`src/rtl/mips_pipe_pkg.sv`:
```
// Shared definitions for the modified MIPS pipeline: datapath widths,
// the fetch FSM encoding and the default reset vector.
package mips_pipe_pkg;
    localparam int          XLEN             = 32;
    localparam int          INSTR_BYTES      = 4;
    localparam logic [31:0] NOP_WORD         = 32'h0000_0000;
    localparam logic [31:0] DEFAULT_RESET_PC = 32'd100;

    typedef enum logic {
        RUN  = 1'b0,
        HALT = 1'b1
    } fetch_state_t;
endpackage

```
`src/rtl/fetch_stage_ifid_reg.sv`:
```
// IF/ID pipeline register: load a new instruction, hold, flush to a zeroed
// bubble, or just drop the valid bit. Cleared asynchronously.
module ifid_reg
    import mips_pipe_pkg::*;
(
    input  logic            clk,
    input  logic            reset_n,
    input  logic            load,
    input  logic            flush,
    input  logic            kill,
    input  logic [XLEN-1:0] instr_in,
    input  logic [XLEN-1:0] pc4_in,
    output logic [XLEN-1:0] instr,
    output logic [XLEN-1:0] pc4,
    output logic            valid
);
    logic [XLEN-1:0] instr_q, instr_d;
    logic [XLEN-1:0] pc4_q, pc4_d;
    logic            valid_q, valid_d;

    // flush beats load beats kill; with none asserted the register holds
    always_comb begin
        instr_d = instr_q;
        pc4_d   = pc4_q;
        valid_d = valid_q;
        if (flush) begin
            instr_d = NOP_WORD;
            pc4_d   = '0;
            valid_d = 1'b0;
        end else if (load) begin
            instr_d = instr_in;
            pc4_d   = pc4_in;
            valid_d = 1'b1;
        end else if (kill) begin
            valid_d = 1'b0;
        end
    end

    always_ff @(posedge clk or negedge reset_n) begin
        if (!reset_n) begin
            instr_q <= NOP_WORD;
            pc4_q   <= '0;
            valid_q <= 1'b0;
        end else begin
            instr_q <= instr_d;
            pc4_q   <= pc4_d;
            valid_q <= valid_d;
        end
    end

    assign instr = instr_q;
    assign pc4   = pc4_q;
    assign valid = valid_q;
endmodule

```
`src/rtl/fetch_stage.sv`:
```
// IF stage: owns the PC and the RUN/HALT fetch FSM, counts retired fetches,
// and feeds the IF/ID register from the combinational instruction memory.
module fetch_stage
    import mips_pipe_pkg::*;
#(
    parameter logic [31:0] RESET_PC     = DEFAULT_RESET_PC,
    parameter int          HALT_ON_ZERO = 1,
    parameter int          CNT_W        = 16
) (
    input  logic             clk,
    input  logic             reset_n,
    input  logic             stall,
    input  logic             br_taken,
    input  logic [XLEN-1:0]  br_target,
    input  logic [XLEN-1:0]  imem_instr,
    output logic [XLEN-1:0]  imem_pc,
    output logic [XLEN-1:0]  ifid_instr,
    output logic [XLEN-1:0]  ifid_pc4,
    output logic             ifid_valid,
    output logic             halted,
    output logic [CNT_W-1:0] fetch_count
);
    fetch_state_t     state_q, state_d;
    logic [XLEN-1:0]  pc_q, pc_d;
    logic [CNT_W-1:0] cnt_q, cnt_d;
    logic             halted_q, halted_d;
    logic             ld, fl, kl;
    logic [XLEN-1:0]  pc_plus4;

    assign pc_plus4 = pc_q + XLEN'(INSTR_BYTES);

    // Priority: branch redirect > halted > stall > zero-word halt > fetch.
    // A branch is honoured even in HALT since it comes from an older instruction.
    always_comb begin
        pc_d    = pc_q;
        state_d = state_q;
        cnt_d   = cnt_q;
        ld      = 1'b0;
        fl      = 1'b0;
        kl      = 1'b0;
        if (br_taken) begin
            pc_d    = {br_target[XLEN-1:2], 2'b00};
            fl      = 1'b1;
            state_d = RUN;
        end else if (state_q == HALT) begin
            kl = 1'b1;
        end else if (stall) begin
            pc_d = pc_q;
        end else if ((HALT_ON_ZERO != 0) && (imem_instr == NOP_WORD)) begin
            kl      = 1'b1;
            state_d = HALT;
        end else begin
            pc_d = pc_plus4;
            ld   = 1'b1;
            if (cnt_q != {CNT_W{1'b1}}) cnt_d = cnt_q + 1'b1;
        end
        halted_d = (state_d == HALT);
    end

    always_ff @(posedge clk or negedge reset_n) begin
        if (!reset_n) begin
            state_q  <= RUN;
            pc_q     <= RESET_PC;
            cnt_q    <= '0;
            halted_q <= 1'b0;
        end else begin
            state_q  <= state_d;
            pc_q     <= pc_d;
            cnt_q    <= cnt_d;
            halted_q <= halted_d;
        end
    end

    ifid_reg u_ifid (
        .clk      (clk),
        .reset_n  (reset_n),
        .load     (ld),
        .flush    (fl),
        .kill     (kl),
        .instr_in (imem_instr),
        .pc4_in   (pc_plus4),
        .instr    (ifid_instr),
        .pc4      (ifid_pc4),
        .valid    (ifid_valid)
    );

    assign imem_pc     = pc_q;
    assign halted      = halted_q;
    assign fetch_count = cnt_q;
endmodule

```
`config.mk`:
```
export PLATFORM = asap7
export DESIGN_NAME = fetch_stage
export DESIGN_NICKNAME = d
export VERILOG_FILES = /design/src/rtl/mips_pipe_pkg.sv /design/src/rtl/fetch_stage_ifid_reg.sv /design/src/rtl/fetch_stage.sv
export SDC_FILE = /design/constraint.sdc
export NUM_CORES = 1
export LEC_CHECK = 0
export BUFFER_PORTS_ARGS = -buffer_cell BUFx2_ASAP7_75t_R
export CAP_MARGIN = 20
export CORE_ASPECT_RATIO = 1.2
export CORE_MARGIN = 1
export CORE_UTILIZATION = 45
export CORNER = TC
export DETAILED_ROUTE_END_ITERATION = 10
export GPL_ROUTABILITY_DRIVEN = 0
export MAX_ROUTING_LAYER = M5
export PLACE_DENSITY = 0.71
export SLEW_MARGIN = 10
export SYNTH_ARGS = -nofsm -noshare
export SYNTH_HDL_FRONTEND = slang
export SYNTH_SLANG_ARGS = --single-unit
export TNS_END_PERCENT = 30
```
`constraint.sdc`:
```
# times in ps, capacitances in fF
create_clock -name clk -period 370 [get_ports clk]
set_clock_uncertainty 10 [all_clocks]
set_input_delay 111 -clock clk [delete_from_list [all_inputs] [get_ports clk]]
set_output_delay 111 -clock clk [all_outputs]
set_load 2 [all_outputs]
```
==> metrics list, run 1 <==
- Remaining max-slew budget at the tightest pin: 63.25%
* Number of pins with negative max-slew slack in the final report: 0
* Count of standard-cell rows: 53
- Vert. Die Dim: 16.60 µm
- The first global-routing pass estimated 3123 µm of wire.
- In the final timing run, aggregate negative setup slack is 0 ps.
* Final worst path period share: 97.72%
- For this block, the routed nets add up to 2012 µm of wire.
* Cts hold-fix bufs: 0
- After the last flow step, the layout net total stands at 930.
* Number of DRC markers after the initial detailed-route iteration: 164
- The path class of the tightest hold or removal check is in -> async.
- Count of antenna-violating nets left after detailed routing: 0
- Core ar.: 173.1 µm²
- After global routing the overflow that remains totals 0.
- STA puts the critical path data required time at 423 ps.
* Clock buffer count from CTS: 9
* Crit path capture type: flip-flop
* Reg clk slew, reported paths: 30 ps
- Dpl hpwl: 1561 µm
* Insertion delay to the later sink of the worst-skew pair: 67 ps
- The routed design could run at a clock period as short as 361.6 ps.
- Highest achievable clock rate: 2766 MHz
- Ranked by instance count, the synthesized netlist is headed by INVx1_ASAP7_75t_R (117), DFFASRHQNx1_ASAP7_75t_R (111), AO32x1_ASAP7_75t_R (59).
- Slew at the pin with the worst max-slew slack: 117.6 ps
* Most used standard cell by instance count after synthesis: INVx1_ASAP7_75t_R
- The most used flip-flop cell after synthesis is DFFASRHQNx1_ASAP7_75t_R.
- Crit Path Category: reg -> reg
- Starting density of the core: 46.20%
- Average routed wire per standard cell: 2.070 µm
- Area contributors post-synth: DFFASRHQNx1_ASAP7_75t_R (53%), AO32x1_ASAP7_75t_R (8.6%), INVx1_ASAP7_75t_R (6.4%), OR4x1_ASAP7_75t_R (3.6%), AO21x1_ASAP7_75t_R (3.3%)
- Across all layers, the routed design uses 6591 vias.
- Static power due to leakage: 71.31 nW
- Of the post-synthesis cell area, the dominant cell type holds 52.62%.
* Power per cell area: 7113 mW/mm²
- Via count normalized by instance count: 6.781
- In the global route stage, overall resource usage came out at 13.46%.
* Fillcell total: 936
- Pin count of the biggest net entering global routing: 62
- Number of iterations in the first detailed-routing pass: 4
- Each instance of the synthesized netlist takes up on average 0.1481 µm².
- For the worst setup path, the data arrival time is 415 ps.
- Flop and latch count out of synthesis: 111
* Top Ports: 182
- Critical Path Start Type: flip-flop
- Remaining DRCs: 0
- Maximum fanout encountered on the critical timing path: 6
* Worst supply voltage drop on vdd: 2.522 mV
- TritonCTS built the clock tree.
- Sequential-to-total area share from yosys stat: 52.62%
- The run finished with clean final reports.
- Area leader, netlist: DFFASRHQNx1_ASAP7_75t_R
- Across the run, the number of max-cap violations was 0.
- Setup violations remaining at the end of the flow were counted as 0.
- Antenna diode count: 0
- Synthesis handed over a netlist of 540 instances.
* Unrepaired setup endpoints after global routing: no
- In the synthesized netlist the async set-or-reset flop fraction comes to 100.0%.
- Number of global-route vias before repair: 6304
* Cell at the root of the clock tree: BUFx4_ASAP7_75t_R
- The floorplan step defined a die boundary enclosing 235.2 µm².
* Die outline width: 14.17 µm
* CTS sink count: 111
- Area grow syn2layout: 31.91%
* Port bufs: 177
- For this run, the number of Yosys warnings is 1.
- # H-tree levels: 3
- After routing the design area is 105.5 µm².
- The placed instances occupy a cell area of 103.6 µm².
* Fin. Hold Viols: 0
* Syn Std Cell Area: 79.97 µm²
- CTS max path bufs: 2
* Share of post-route cells with drive strength above 1: 35.10%
* Unique masters post-synth: 32
[final cells by class]
type                    instances  area, µm²  share of cell area, %
repair buffers                235      18.57                  17.61
tie cells                     113      4.943                  4.686
inverters                     117      5.118                  4.851
flip-flops and latches        111      42.08                  39.89
clock buffers                  13      1.545                  1.465
clock inverters                 2     0.1604                 0.1520
multi-input cells             275      29.98                  28.42
well taps                     106      3.091                  2.930
[cells by family after synthesis]
family                    synth area share [%]
other                                   0.1094
xor gates and xnor gates                 3.409
and+or+nand+nor                          15.21
AOI/OAI and AO/OA                        18.87
DFF                                      52.62
buffers and inverters                    9.790
[flip-flops by register name, indices dropped and copies added (netlist names)]
name,count
fetch_count,16
halted,1
imem_pc,30
u_ifid.instr,32
u_ifid.pc4,31
u_ifid.valid,1
[power breakdown]
group | switching [mW] | internal [mW] | total [mW]
registers | 0.0267 | 0.301 | 0.328
clock network | 0.112 | 0.0786 | 0.190
logic | 0.122 | 0.110 | 0.232
[critical path, stage by stage, from the launching register on]
cell	delay [ps]
DFFASRHQNx1_ASAP7_75t_R	75
OR5x1_ASAP7_75t_R	55
OR5x1_ASAP7_75t_R	62
OR4x2_ASAP7_75t_R	62
NOR3x1_ASAP7_75t_R	21
BUFx3_ASAP7_75t_R	24
AOI221x1_ASAP7_75t_R	19
AO21x1_ASAP7_75t_R	28
[metrics by stage]
stage	utilization (%)	setup slack, ps	total power [mW]	hold slack, ps	std cells
2_1_floorplan	-	-11.50	0.4741	48.89	651
3_3_place_gp	59.86	-25.52	0.5636	50.65	955
3_5_place_dp	59.86	-31.11	0.5682	52.88	955
4_1_cts	60.84	0.04133	0.7538	29.03	970
5_1_grt	60.94	0.8989	0.7770	25.23	972
6_report	60.94	8.445	0.7503	30.51	972
[final timing paths]
kind,from,endpoint,slack [ps],depth (start not counted)
min reg2reg,fetch_count[15],fetch_count[15],51,1
max,imem_pc[5],imem_pc[28],8,7
min,reset_n,fetch_count[8],31,1
max reg2reg,imem_pc[5],imem_pc[28],8,7
max in group asynchronous,reset_n,u_ifid.pc4[26],215,2
min in group clk,br_target[28],imem_pc[28],48,2
[placed cells by master, fill, tap and decap left out, types with 2 or more instances in the layout]
| cell type | n |
|---|---|
| AOI21x1_ASAP7_75t_R | 2 |
| OR2x2_ASAP7_75t_R | 19 |
| DFFASRHQNx1_ASAP7_75t_R | 111 |
| AND3x1_ASAP7_75t_R | 9 |
| NOR3x1_ASAP7_75t_R | 4 |
| OR3x1_ASAP7_75t_R | 16 |
| OR4x1_ASAP7_75t_R | 28 |
| BUFx6f_ASAP7_75t_R | 8 |
| BUFx4_ASAP7_75t_R | 9 |
| AO221x1_ASAP7_75t_R | 13 |
| AO22x1_ASAP7_75t_R | 3 |
| AND2x2_ASAP7_75t_R | 7 |
| OR5x1_ASAP7_75t_R | 7 |
| BUFx10_ASAP7_75t_R | 2 |
| OA21x2_ASAP7_75t_R | 6 |
| TIELOx1_ASAP7_75t_R | 2 |
| XNOR2x2_ASAP7_75t_R | 16 |
| AO21x1_ASAP7_75t_R | 30 |
| AO32x1_ASAP7_75t_R | 59 |
| INVx1_ASAP7_75t_R | 117 |
| OAI21x1_ASAP7_75t_R | 8 |
| NAND2x1_ASAP7_75t_R | 20 |
| BUFx8_ASAP7_75t_R | 2 |
| BUFx2_ASAP7_75t_R | 177 |
| AO222x2_ASAP7_75t_R | 2 |
| BUFx3_ASAP7_75t_R | 50 |
| NOR2x1_ASAP7_75t_R | 15 |
| AND4x1_ASAP7_75t_R | 2 |
| TIEHIx1_ASAP7_75t_R | 111 |
| AOI211x1_ASAP7_75t_R | 4 |
[routing by layer]
layer  share of wire, %  vias to the layer above  global-route usage, %  wire length (µm)
M2                   34                     3571                  22.44               682
M5                  5.5                        0                  4.119               111
M7                    0                        -                      -                 0
M6                    0                        0                      -                 0
M3                   50                      497                  21.11               999
M4                   11                      121                  2.939               217
M1                    -                     2402                      -                 -
[repair_timing]
item | 4_1_cts | 5_1_grt
setup buffers | 0 | 2
resized for setup | 0 | 0
endpoints found under the setup margin | 0 | 8
(Power assumes the default switching activity.)
==> run 2: changes to the inputs <==
Settings changed: ABC_AREA set to 1, PLACE_DENSITY 0.71 to 0.69.
==> run 2 against run 1 <==
Against the previous run:
- register-to-register slack better by 28 ps
- critical path type is now reg -> out
- highest routed layer unchanged
- critical endpoint is now imem_pc[2]
- wire length is 1.7% higher
- largest cell class is now multi-input combinational cells
- sequential power is 1% higher
==> metrics list, run 2 <==
- The share of synthesized area occupied by flip-flops and latches is 42.97% (-9.6 points).
* Area contributors post-synth: DFFASRHQNx1_ASAP7_75t_R (43%), NAND2x1_ASAP7_75t_R (12%), NOR2x1_ASAP7_75t_R (7.0%), INVx1_ASAP7_75t_R (6.8%), OAI21x1_ASAP7_75t_R (5.6%)
* Clock tree from TritonCTS: done
- Maximum fanout encountered on the critical timing path: 5 (-1)
- Yosys warning count: 1 (unchanged)
- Port bufs: 177 (unchanged)
- Core ar.: 213.3 µm² (+23%)
- Combined global-route utilization of all metal layers: 11.81% (-1.7 points)
* Layout Nets: 1089 (+17%)
- Min Clock Period, post-route: 347.8 ps (-13.74 ps)
* Required time of the critical path: 249 ps (-174 ps)
- The routed via count divided by cell count was 5.977 (-12%).
- The arrival time at the worst endpoint is 227 ps (-188 ps).
- Most used standard cell by instance count after synthesis: INVx1_ASAP7_75t_R
- The power per unit of standard cell area was 6596 mW/mm² (-7.3%).
- The top cell types in the final layout, fill and taps aside, are BUFx2_ASAP7_75t_R (176), INVx1_ASAP7_75t_R (152), NAND2x1_ASAP7_75t_R (133), DFFASRHQNx1_ASAP7_75t_R (111), TIEHIx1_ASAP7_75t_R (111).
- The portion of synthesized cell area occupied by the leading cell type came to 42.97% (-9.6 points).
* Dpl hpwl: 1612 µm (+3.2%)
- Number of DRC markers after the initial detailed-route iteration: 119 (-27%)
* Number of iterations in the first detailed-routing pass: 3 (-1)
- The wire length on M2 was 768 µm (+13%).
* Share of post-route cells with drive strength above 1: 27.19% (-7.9 points)
- Fraction of synthesis flops using an asynchronous set or reset pin: 100.0% (unchanged)
- Slew at the pin with the worst max-slew slack: 117.9 ps (+0.2781 ps)
- Count of standard-cell rows: 59 (+11%)
- Cts hold-fix bufs: 0 (unchanged)
- The worst setup path is captured at a primary output.
* Register Area: 42.08 µm² (unchanged)
- The maximum clock frequency is 2875 MHz (+3.9%).
- The run finished with clean final reports.
* Top cells by count, synth: INVx1_ASAP7_75t_R (152), NAND2x1_ASAP7_75t_R (133), DFFASRHQNx1_ASAP7_75t_R (111)
- Syn Std Cell Area: 97.92 µm² (+22%)
- The finished layout cell area was 121.0 µm² (+15%).
- Final worst path period share: 94.01% (-3.7 points)
- The clock sink count came to 111 (unchanged).
- The number of hold violations in the final report is 0 (unchanged).
* Path depth of the worst reg2reg path: 8 (+1)
- The number of max-capacitance violations reported is 0 (unchanged).
* Die area: 280.8 µm² (+19%)
- M3 wire len: 1004 µm (+0.50%)
- The maximum buffer depth of the clock tree was 2 (unchanged).
- # H-tree levels: 3 (unchanged)
- The summed negative setup slack over all endpoints was 0 ps (unchanged).
* Number of instances resized during post-cts repair: 0 (unchanged)
* Starting density of the core: 45.90% (-0.30 points)
- The number of flip-flops under the largest register name came to 32 (unchanged).
- First-pass GRT wire length: 3256 µm (+4.3%)
- Synthesized instance count: 730 (+35%)
- The worst setup path is launched from a flip-flop.
* Remaining DRCs: 0 (unchanged)
- The setup slack of the worst register-to-register path came to 36 ps (+28 ps).
- Mean cell area of the mapped netlist: 0.1341 µm² (-9.4%)
- Unrepaired setup endpoints after global routing: no
* Area leader, netlist: DFFASRHQNx1_ASAP7_75t_R
- Count of antenna-violating nets left after detailed routing: 0 (unchanged)
- The overall die width was 15.47 µm (+9.1%).
- The multi-input combinational cell area is 46.36 µm² (+55%).
- The via count of the first global-routing pass was 6523 (+3.5%).
* Top Ports: 182 (unchanged)
- Among all flip-flop cells after synthesis, the most frequent one is DFFASRHQNx1_ASAP7_75t_R.
* Setup Viol. Count Final: 0 (unchanged)
- FF-to-FF End: imem_pc[22]
- The unique cell type count in the Yosys netlist was 29 (-9.4%).
- Hold Crit Class: in -> async
* Reg clk slew, reported paths: 35 ps (+5 ps)
- Pin count of the biggest net entering global routing: 55 (-11%)
- The largest voltage drop on the vdd net came to 2.566 mV (+1.7%).
- Static power due to leakage: 77.92 nW (+9.3%)
- Cell at the root of the clock tree: BUFx4_ASAP7_75t_R
- Average routed wire per standard cell: 1.789 µm (-14%)
- Flop and latch count out of synthesis: 111 (unchanged)
* Insertion delay to the later sink of the worst-skew pair: 70 ps (+3 ps)
- The total placed instance area is 118.8 µm² (+15%).
- The headroom to the max-slew limit was 63.16% (-0.087 points).
* Total Wirelength: 2047 µm (+1.7%)
- The total CTS buffers came to 9 (unchanged).
- Post-CTS repair timing setup buffer count: 0 (unchanged)
- Start of the worst register-to-register path: imem_pc[2]
- The number of slew-limit violations in the final report came to 0 (unchanged).
* Most common cell after layout, fill and taps aside: BUFx2_ASAP7_75t_R
- Vert. Die Dim: 18.16 µm (+9.4%)
* Fillcell total: 1257 (+34%)
* M4 wire len: 202 µm (-6.9%)
- The via total after detailed routing came to 6838 (+3.7%).
- The residual overflow from global routing is 0 (unchanged).
* Crit Path Category: reg -> out
- Antenna diode count: 0 (unchanged)
* Area grow syn2layout: 23.57%
[run 2: cell types whose count changed after synthesis, moves of 35 or more]
cell / before / now
OAI21x1_ASAP7_75t_R: 8 / 47
AO32x1_ASAP7_75t_R: 59 / 0
NOR2x1_ASAP7_75t_R: 15 / 78
NAND2x1_ASAP7_75t_R: 20 / 133
INVx1_ASAP7_75t_R: 117 / 152
OAI22x1_ASAP7_75t_R: 0 / 36
[run 2: cells by family after synthesis]
kind of cell / count (synthesis) / synth area share [%]
AND/OR/NAND/NOR: 285 / 27.74
buffers and inverters: 182 / 9.589
AO/OA/AOI/OAI: 128 / 16.01
flip-flops: 111 / 42.97
XOR/XNOR: 22 / 3.603
other: 2 / 0.08934
[run 2: layout make-up]
class	instances	share of cell area, %
clock buffers	10	0.9278
clock inverters	6	0.8555
well taps	118	2.844
multi-input cells	435	38.32
inverters	154	5.591
flip-flops and latches	111	34.78
tie cells	113	4.085
repair buffers	197	12.60
[run 2: worst max-delay path by stage]
stage / from / endpoint / cells past startpoint
floorplan: imem_instr[2] / imem_pc[4] / 9
global placement: imem_instr[26] / imem_pc[3] / 10
detailed placement: imem_instr[26] / u_ifid.instr[6] / 10
CTS: imem_pc[2] / imem_pc[2] / 2
global route: imem_pc[2] / imem_pc[2] / 2
finish: imem_pc[2] / imem_pc[2] / 2
[run 2: critical path, stage by stage (launching register included)]
cell	delay, ps
DFFASRHQNx1_ASAP7_75t_R	91
INVx1_ASAP7_75t_R	35
BUFx2_ASAP7_75t_R	31
[run 2: per-stage QoR]
stage / power [mW] / hold WS [ps] / utilization, % / worst slack [ps] / instances
after floorplan: 0.5305 / 44.88 / - / 35.52 / 841
after global placement: 0.6105 / 46.59 / 55.71 / 9.667 / 1128
after detailed placement: 0.6123 / 47.08 / 55.71 / 9.215 / 1128
after CTS: 0.8047 / 35.53 / 56.72 / 19.62 / 1144
after global routing: 0.8283 / 33.71 / 56.72 / 10.94 / 1144
final: 0.7981 / 37.10 / 56.72 / 22.18 / 1144
[run 2: metal layers]
layer	global-route usage, %	share of wire (%)
M2	19.63	38
M3	18.41	49
M4	3.886	9.9
M5	2.382	3.5
M6	-	0
M7	-	0
[run 2: power by group]
part | switching (mW) | internal, mW
combinational | 0.157 | 0.112
clock | 0.130 | 0.0660
sequential | 0.0391 | 0.293
